--- config.mk ---
export PLATFORM = ihp-sg13g2
export DESIGN_NAME = logistic_array_engine
export DESIGN_NICKNAME = d
export VERILOG_FILES = /design/src/rtl/logistic_array_engine_pkg.sv /design/src/rtl/logistic_array_engine_mult.sv /design/src/rtl/logistic_array_engine.sv
export SDC_FILE = /design/constraint.sdc
export NUM_CORES = 1
export LEC_CHECK = 0
export ABC_AREA = 1
export ABC_CLOCK_PERIOD_IN_PS = 7900
export BUFFER_PORTS_ARGS = -buffer_cell sg13g2_buf_2
export CAP_MARGIN = 30
export CORE_MARGIN = 20
export CORE_UTILIZATION = 45
export CTS_BUF_LIST = sg13g2_buf_4 sg13g2_buf_8
export DETAILED_ROUTE_END_ITERATION = 10
export PLACE_DENSITY = 0.67
export REMOVE_ABC_BUFFERS = 1
export SYNTH_ARGS = -nofsm -noshare
export SYNTH_HDL_FRONTEND = slang
export SYNTH_SLANG_ARGS = --single-unit
--- constraint.sdc ---
create_clock -name CLK -period 7.9 [get_ports CLK]
set_input_delay 1.185 -clock CLK [delete_from_list [all_inputs] [get_ports CLK]]
set_output_delay 1.185 -clock CLK [all_outputs]
set_load 0.05 [all_outputs]
--- src/rtl/logistic_array_engine_pkg.sv ---
// logistic_pkg: FSM states and fixed-point width helpers for the logistic array engine
package logistic_pkg;
  typedef enum logic [2:0] {
    S_IDLE, S_INIT, S_M1S, S_M1W, S_M2S, S_M2W, S_WB, S_DONE
  } state_t;
  function automatic int xw_of(input int w);
    return w + 1;
  endfunction
  function automatic int mw_of(input int w);
    return w + 3;
  endfunction
  function automatic longint one_of(input int w);
    return longint'(1) << w;
  endfunction
endpackage

--- src/rtl/logistic_array_engine_mult.sv ---
// logistic_seq_mult: radix-2 shift-add unsigned MWxMW multiplier, result MW cycles after go
module logistic_seq_mult #(
  parameter int MW = 19
) (
  input  logic            CLK,
  input  logic            RST,
  input  logic            go,
  input  logic [MW-1:0]   a,
  input  logic [MW-1:0]   b,
  output logic [2*MW-1:0] prod,
  output logic            mult_done
);
  localparam int CW = $clog2(MW + 1);
  logic [2*MW-1:0] mcand, acc, m_c, acc_n;
  logic [MW-1:0]   mplier, p_c;
  logic [CW-1:0]   cnt;
  logic            active, fin;
  // the go edge already performs the first partial-product step
  always_comb begin
    m_c   = go ? {{MW{1'b0}}, a} : mcand;
    p_c   = go ? b : mplier;
    acc_n = (go ? '0 : acc) + (p_c[0] ? m_c : '0);
    fin   = !go && cnt == CW'(MW - 1);
  end
  always_ff @(posedge CLK) begin
    if (!RST) begin
      mcand     <= '0;
      mplier    <= '0;
      acc       <= '0;
      cnt       <= '0;
      active    <= 1'b0;
      prod      <= '0;
      mult_done <= 1'b0;
    end else begin
      mult_done <= 1'b0;
      if (go || active) begin
        acc    <= acc_n;
        mcand  <= m_c << 1;
        mplier <= p_c >> 1;
        cnt    <= go ? CW'(1) : cnt + CW'(1);
        active <= !fin;
        if (fin) begin
          prod      <= acc_n;
          mult_done <= 1'b1;
        end
      end
    end
  end
endmodule

--- src/rtl/logistic_array_engine.sv ---
// logistic_array_engine: NCH-channel logistic-map iterator sharing one sequential multiplier
// LOGISTIC_SAT_EN clamps each new x to 1.0 when the scaled product overflows it.
module logistic_array_engine
  import logistic_pkg::*;
#(
  parameter int W      = 16,
  parameter int NCH    = 7,
  parameter int ITER_W = 9,
  parameter int CH_W   = (NCH > 1) ? $clog2(NCH) : 1
) (
  input  logic                CLK,
  input  logic                RST,
  input  logic                start,
  input  logic [W+2:0]        mu,
  input  logic [ITER_W-1:0]   times,
  input  logic [W:0]          x0_base,
  output logic                busy,
  output logic                done,
  input  logic [CH_W-1:0]     rd_ch,
  output logic [W:0]          rd_x
);
  localparam int XW = xw_of(W);
  localparam int MW = mw_of(W);
  localparam logic [MW-1:0] ONE = MW'(one_of(W));
  state_t              state;
  logic [XW-1:0]       x [NCH];
  logic [MW-1:0]       mu_q, a_m, b_m;
  logic [ITER_W-1:0]   times_q, iter;
  logic [CH_W-1:0]     ch;
  logic [W+1:0]        t_q;
  logic [XW-1:0]       y_q, y_c;
  logic [2*MW-1:0]     prod;
  logic                mult_done, go, last, fin;
  logic                unused_bits;
  assign go          = state == S_M1S || state == S_M2S;
  assign last        = ch == CH_W'(NCH - 1);
  assign fin         = last && (iter + ITER_W'(1)) == times_q;
  assign unused_bits = ^{prod[W-1:0], prod[2*MW-1:2*W+2]};
  assign rd_x        = ({1'b0, rd_ch} < (CH_W+1)'(NCH)) ? x[rd_ch] : '0;
  always_comb begin
    a_m = state == S_M1S ? MW'(x[ch]) : mu_q;
    b_m = state == S_M1S ? ONE - MW'(x[ch]) : MW'(t_q);
`ifdef LOGISTIC_SAT_EN
    y_c = prod[2*W+2:W] > ONE ? ONE[XW-1:0] : prod[2*W:W];
`else
    y_c = prod[2*W:W];
`endif
  end
  logistic_seq_mult #(.MW(MW)) u_mult (
    .CLK(CLK), .RST(RST), .go(go), .a(a_m), .b(b_m), .prod(prod), .mult_done(mult_done)
  );
  always_ff @(posedge CLK) begin
    if (!RST) begin
      state   <= S_IDLE;
      busy    <= 1'b0;
      done    <= 1'b0;
      mu_q    <= '0;
      times_q <= '0;
      iter    <= '0;
      ch      <= '0;
      t_q     <= '0;
      y_q     <= '0;
      for (int i = 0; i < NCH; i++) x[i] <= '0;
    end else begin
      case (state)
        S_IDLE: if (start) begin
          mu_q    <= mu;
          times_q <= times;
          busy    <= 1'b1;
          state   <= S_INIT;
        end
        S_INIT: begin
          for (int i = 0; i < NCH; i++) x[i] <= x0_base + XW'(i);
          ch    <= '0;
          iter  <= '0;
          done  <= times_q == '0;
          state <= times_q == '0 ? S_DONE : S_M1S;
        end
        S_M1S: state <= S_M1W;
        S_M1W: if (mult_done) begin
          t_q   <= prod[2*W+1:W];
          state <= S_M2S;
        end
        S_M2S: state <= S_M2W;
        S_M2W: if (mult_done) begin
          y_q   <= y_c;
          state <= S_WB;
        end
        S_WB: begin
          x[ch] <= y_q;
          ch    <= last ? '0 : ch + CH_W'(1);
          iter  <= last ? iter + ITER_W'(1) : iter;
          done  <= fin;
          state <= fin ? S_DONE : S_M1S;
        end
        S_DONE: begin
          busy  <= 1'b0;
          done  <= 1'b0;
          state <= S_IDLE;
        end
        default: state <= S_IDLE;
      endcase
    end
  end
endmodule

==> results.cfg, run 1 <==
[worst_setup_path]
r2r_slack_ns = 3.86
path_common_cell = buf_1
path_delay_family = buffers and inverters
rr_endpoint = u_mult.acc[31]
cp_max_fo = 8
path_cells = buf_2 > buf_1 > buf_1 > buf_1 > buf_1 > buf_1 > buf_1 > a21oi_1 > o21ai_1 > a21oi_1 > or2_1 > buf_2
arrival_ns = 3.00
crit_type = input port to primary output
cpPeakStageDelay_ns = 0.22
reg2reg_depth = 45
cpMaxStageDelayCell = buf_1
critPathLaunchType = input port
endpoint = rd_x[13]
end_kind = primary output
r2r-start = state[1]
cp_num_cells = 12
startpoint = rd_ch[2]
critPathBufInv = 8
critPathRequiredTime_ns = 6.71

[detailed_routing]
maxUsedRoutingLayer = Metal5
detail-route-antenna-nets = 0
wl_metal3_um = 41010
via_per_inst = 6.396
firstDrtPassIters = 5
drt-initial-drc-count = 1684
num_vias = 20760
wl_metal4_um = 9021
totalWireLength_um = 94340
metal2Wirelength_um = 43880
drc = 0
routedWlPerCell_um = 29.06

[placed_design]
portBuffers = 69
dp.cells = 3186
place_area_um2 = 39510
gp_congestion = 0.6002
hpwlAfterDp_um = 76260

[min_path]
hold_path.class = flop to flop

[global_route]
grt_max_degree = 9
grt_pass1_wl_um = 140800
grt_pass1_vias = 19520
grt_usage_pct = 11.33
antenna_found_initial = 0
grt-ovfl-total = 0

[logic_synthesis]
synth.area.top_cells = dfrbpq_1, o21ai_1, a21oi_1, nand2_1, inv_1
synth-seq-cells = 328
synth.distinct_cells = 35
yosys-top-cells-count = o21ai_1, a21oi_1, nand2_1, inv_1, dfrbpq_1
synthesis.area_um2 = 36870
synth_top_area_share_pct = 43.58
synthFlopType = dfrbpq_1
syn_avg_cell_area_um2 = 13.22
synth-seq-area-share_pct = 43.58
yosysWarnings = 1
syn_inst = 2790
synth.most_common_cell = o21ai_1
synth_top_cell_by_area = dfrbpq_1

[floorplan]
num_tap_cells = 0
die_y_um = 326.3
start_util_pct = 45.46
ios = 70
num_rows = 75
die-area_um2 = 106400
die_w_um = 326.3
core_area_um2 = 81100

[cells_and_area]
layout-drive-gt1-share_pct = 5.792
design_area_um2 = 40890
nets = 3290
areaGrowthSynthToFinish_pct = 10.88
n_antenna_cell = 0
layout.cells.non_filler = 3246

[clock_network]
htree_levels = 3
clockBufferDepth = 3
clock_latency_ns = 0.32
clk_root_buffer_cell = buf_8
path_clk_slew_ns = 0.03
cts_buffers = 51
cts_tree = done
clock_sinks = 328
cts_hold_buffers = 0
cts_resized = 0
cts_setup_buffers = 0

[pwr]
pwr_density_cell_nw_per_um2 = 121.3
leakage_nw = 2649
ir_drop_uv = 2442

[sta]
fin_crit_ns = 4.184
post-route-period-util_pct = 52.96
finClkSkew_ns = 0.02054
setup_tns_ns = 0
rsz0062_at_grt = false
setup-violations-final = 0
slew_headroom_pct = 61.17
worst_pin_slew_ns = 0.9737
drv_fanout = 0
hold_viol_final = 0
fmax_mhz = 239.0
slew_violations = 0

[flow_run]
maxCapViolCount = 0

[outcome]
status = completed
## final cells by class
| type | count | area (um^2) |
|---|---|---|
| Multi-Input combinational cell | 1907 | 16980 |
| Inverter | 340 | 1901 |
| Clock buffer | 57 | 1344 |
| Timing Repair Buffer | 283 | 2179 |
| Sequential cell | 328 | 16070 |
| Tie cell | 328 | 2380 |
| Fill cell | 4876 | 40220 |
| Clock inverter | 3 | 29.03 |
## logic make-up after synthesis
kind of cell,share of synthesized area [%]
buf+inv,10.34
other cells,0.01968
compound gates,23.90
flops,43.58
simple gates,20.46
xor+xnor,1.693
## registers in the layout, indices dropped and copies added, names as in the netlist, named ones only
signal,flops
x,136
u_mult.acc,33
u_mult.mcand,33
mu_q,19
t_q,18
u_mult.mplier,18
u_mult.prod,18
y_q,17
iter,9
times_q,9
u_mult.cnt,5
ch,3
state,3
busy,1
done,1
u_mult.active,1
u_mult.mult_done,1
## worst min path at each step
stage / from / endpoint / slack, ns / depth (start not counted)
after floorplan: mu_q[15] / mu_q[15] / 0.27 / 2
after global placement: t_q[14] / t_q[14] / 0.28 / 2
after detailed placement: t_q[14] / t_q[14] / 0.28 / 2
after CTS: t_q[14] / t_q[14] / 0.29 / 2
after global routing: u_mult.mcand[32] / u_mult.mcand[32] / 0.31 / 2
final: t_q[14] / t_q[14] / 0.29 / 2
## layout by cell type (no fill, tap or decap), drive strengths merged
master and instances:
o21ai 419, nand2 418, a21oi 394, inv 343
buf 340, dfrbpq 328, tiehi 328, nor2 230
nand3 146, a22oi 80, nor3 35, nand2b 29
a221oi 28, xnor2 26, or2 20, nor2b 20
xor2 17, nand4 14, a21o 12, nand3b 10
nor4 4, and2 3, and3 2
## where the power goes
group	total [mW]	switching, mW	internal (mW)
Clock	0.980	0.444	0.534
Combinational	1.23	0.891	0.343
Sequential	2.74	0.109	2.63
Total	4.96	1.44	3.51
## worst min-delay path: cells and delay by family (launching register included)
family / cells / cell delay, ns
AO/OA/AOI/OAI: 1 / 0.05
buffers and inverters: 1 / 0.03
flip-flops: 1 / 0.18
## per-layer routing
layer / global-route usage, % / up-vias
Metal1: - / 10120
Metal2: 27.69 / 9450
Metal3: 17.88 / 1141
Metal4: 0.7973 / 53
Metal5: 0.01919 / -
## through the flow
stage	worst slack (ns)	utilization, %	hold WS [ns]	power (mW)
after global routing	3.491	50.41	0.3114	5.170
final	3.716	50.41	0.2935	4.958
after detailed placement	3.759	48.72	0.2810	3.973
after CTS	3.756	50.41	0.2905	4.944
after floorplan	3.689	-	0.2652	3.477
after global placement	3.840	48.72	0.2772	3.947
No activity file was read; power rests on OpenSTA's default activity.
==> run 2, diff against run 1 <==
--- a/config.mk
+++ b/config.mk
@@ -5,8 +5,8 @@
 export SDC_FILE = /design/constraint.sdc
 export NUM_CORES = 1
 export LEC_CHECK = 0
-export ABC_AREA = 1
-export ABC_CLOCK_PERIOD_IN_PS = 7900
+export ABC_AREA = 0
+export ABC_CLOCK_PERIOD_IN_PS = 4200
 export BUFFER_PORTS_ARGS = -buffer_cell sg13g2_buf_2
 export CAP_MARGIN = 30
 export CORE_MARGIN = 20
==> constraint.sdc (replaced) <==
create_clock -name CLK -period 4.2 [get_ports CLK]
set_input_delay 0.63 -clock CLK [delete_from_list [all_inputs] [get_ports CLK]]
set_output_delay 0.63 -clock CLK [all_outputs]
set_load 0.05 [all_outputs]
==> results.cfg, run 2 <==
[outcome]
status = completed

[worst_setup_path]
critPathRequiredTime_ns = 4.40
crit_type = flop to flop
path_common_cell = a221oi_1
end_kind = flop
cp_max_fo = 8
cpMaxStageDelayCell = buf_1
arrival_ns = 3.77
path_cells = buf_1 > buf_1 > mux4_1 > mux2_1 > a221oi_1 > nor2_1 > xor2_1 > a21oi_2 > a221oi_1 > or2_1 > a221oi_1 > nand3b_1 > o21ai_1 > mux2_1 > nand2_1
cpPeakStageDelay_ns = 0.35
critPathLaunchType = flop

[logic_synthesis]
syn_avg_cell_area_um2 = 14.37
synth.distinct_cells = 41
synth.area.top_cells = dfrbpq_1, a22oi_1, mux2_1, buf_1, o21ai_1
syn_inst = 2885
yosys-top-cells-count = dfrbpq_1, buf_1, nand2_1, nor2_1, inv_1
synthesis.area_um2 = 41450
synthFlopType = dfrbpq_1
synth.most_common_cell = dfrbpq_1
yosysWarnings = 1
synth_top_cell_by_area = dfrbpq_1
synth-seq-area-share_pct = 38.77
synth-seq-cells = 328
synth_top_area_share_pct = 38.77

[clock_network]
clock_latency_ns = 0.33
cts_setup_buffers = 0
clk_root_buffer_cell = buf_8
cts_resized = 0
cts_tree = done
cts_buffers = 51
cts_hold_buffers = 0
path_clk_slew_ns = 0.03
clockBufferDepth = 3
htree_levels = 3
clock_sinks = 328

[detailed_routing]
via_per_inst = 6.614
detail-route-antenna-nets = 0
routedWlPerCell_um = 30.41
firstDrtPassIters = 5
totalWireLength_um = 99560
num_vias = 21650
drt-initial-drc-count = 1541
drc = 0

[placed_design]
portBuffers = 69
hpwlAfterDp_um = 78590
dp.cells = 3212
gp_congestion = 0.5137

[pwr]
p_switching_mw = 2.959
pwr_density_cell_nw_per_um2 = 217.9
p_seq_share_pct = 51.6
ir_drop_uv = 5767
power.internal_mw = 6.810
finalPower_mw = 9.772
pwr-share-clk_pct = 19.1
leakage_nw = 2992
pwr-share-comb_pct = 29.3
switching_share_pct = 30.28

[cells_and_area]
top_regs = x (136), u_mult.acc (33), u_mult.mcand (33)
top_register = x
largest_reg_flops = 136
areaGrowthSynthToFinish_pct = 8.202
n_fill_cell = 5441
layout-drive-gt1-share_pct = 4.643
nets = 3316
n_antenna_cell = 0
layout.cells.non_filler = 3274
most-common-layout-cells = dfrbpq_1, tiehi, buf_1, nand2_1, nor2_1

[global_route]
grt_max_degree = 9
grt_pass1_wl_um = 150300
grt-ovfl-total = 0
grt_usage_pct = 10.82
grt_pass1_vias = 20750
antenna_found_initial = 0

[sta]
fmax_mhz = 280.6
slew_headroom_pct = 66.35
slew_violations = 0
hold_viol_final = 0
worst_pin_slew_ns = 0.8437
finClkSkew_ns = 0.01826
rsz0062_at_grt = false
post-route-period-util_pct = 84.87
setup-violations-final = 0
drv_fanout = 0
fin_crit_ns = 3.564

[flow_run]
maxCapViolCount = 0

[floorplan]
ios = 70
num_tap_cells = 0
core_area_um2 = 90450
num_rows = 79
die_y_um = 343.5
die_w_um = 343.5
start_util_pct = 45.83
die-area_um2 = 118000

[min_path]
hold_path.class = flop to flop
-- run 2: changes by cell type after synthesis, sizes merged, moves of 61 or more --
| cell | before | now |
|---|---|---|
| o21ai | 419 | 216 |
| inv | 340 | 250 |
| and2 | 3 | 87 |
| nand2 | 418 | 265 |
| xnor2 | 26 | 94 |
| buf | 214 | 346 |
| mux2 | 0 | 131 |
| a22oi | 80 | 236 |
| a21oi | 394 | 210 |
| nand3 | 146 | 85 |
-- run 2: stage by stage --
step	util, %	cell area (um^2)	setup WS (ns)	setup TNS (ns)	hold slack, ns
final	49.59	44850	0.6357	0	0.3038
after global routing	49.59	44850	0.4044	0	0.3221
after CTS	49.59	44850	0.6547	0	0.3058
after detailed placement	48.05	43460	0.6785	0	0.2950
after global placement	48.05	43460	0.7231	0	0.2846
after floorplan	-	40820	-0.1590	-1.275	0.2694
-- run 2: worst max-delay path, delay by kind of cell, from the launching register on --
kind                   cells  cell delay [ns]
AO/OA/AOI/OAI              5             1.01
multiplexers               3             0.74
buffers and inverters      2             0.65
AND/OR/NAND/NOR            4             0.63
flip-flops                 1             0.26
XOR/XNOR                   1             0.14
-- run 2: cell type report --
cell class | instances | area [um^2] | area share, %
Multi-Input combinational cell | 1960 | 21010 | 46.84
Sequential cell | 328 | 16070 | 35.82
Inverter | 250 | 1363 | 3.038
Clock buffer | 58 | 1368 | 3.050
Clock inverter | 4 | 23.59 | 0.05259
Tie cell | 328 | 2380 | 5.307
Timing Repair Buffer | 346 | 2642 | 5.890
-- run 2: path summary, 6_finish.rpt --
path / endpoint / depth (start not counted) / slack [ns] / from
max: u_mult.acc[33] / 15 / 0.64 / flop
min: done / 2 / 0.30 / done
max reg2reg: u_mult.acc[33] / 15 / 0.64 / flop
min reg2reg: done / 2 / 0.30 / done
-- run 2: power groups by stage --
| stage | Clock (mW) | Combinational (mW) | Sequential [mW] |
|---|---|---|---|
| final | 1.87 | 2.86 | 5.04 |
| after global routing | 2.00 | 3.13 | 5.07 |
| after CTS | 1.88 | 2.81 | 5.04 |
| after detailed placement | 0 | 2.80 | 5.08 |
| after global placement | 0 | 2.75 | 5.07 |
| after floorplan | 0 | 1.84 | 5.04 |
-- run 2: logic make-up (layout without fill, tap and decap cells) --
group / after synthesis / after routing / synth area share (%)
simple gates: 908 / 908 / 18.28
flops: 328 / 328 / 38.77
compound gates: 729 / 729 / 17.82
buf+inv: 596 / 658 / 10.54
other cells: 1 / 328 / 0.01751
mux: 168 / 168 / 9.137
xor+xnor: 155 / 155 / 5.429
-- run 2: per-layer routing --
layer   up-vias  track usage, %  wire length [um]
Metal2    10030           26.86             49160
Metal1    10490               -                 -
Metal4       30          0.2518              6688
Metal5        -               0               227
Metal3     1098           17.13             43490
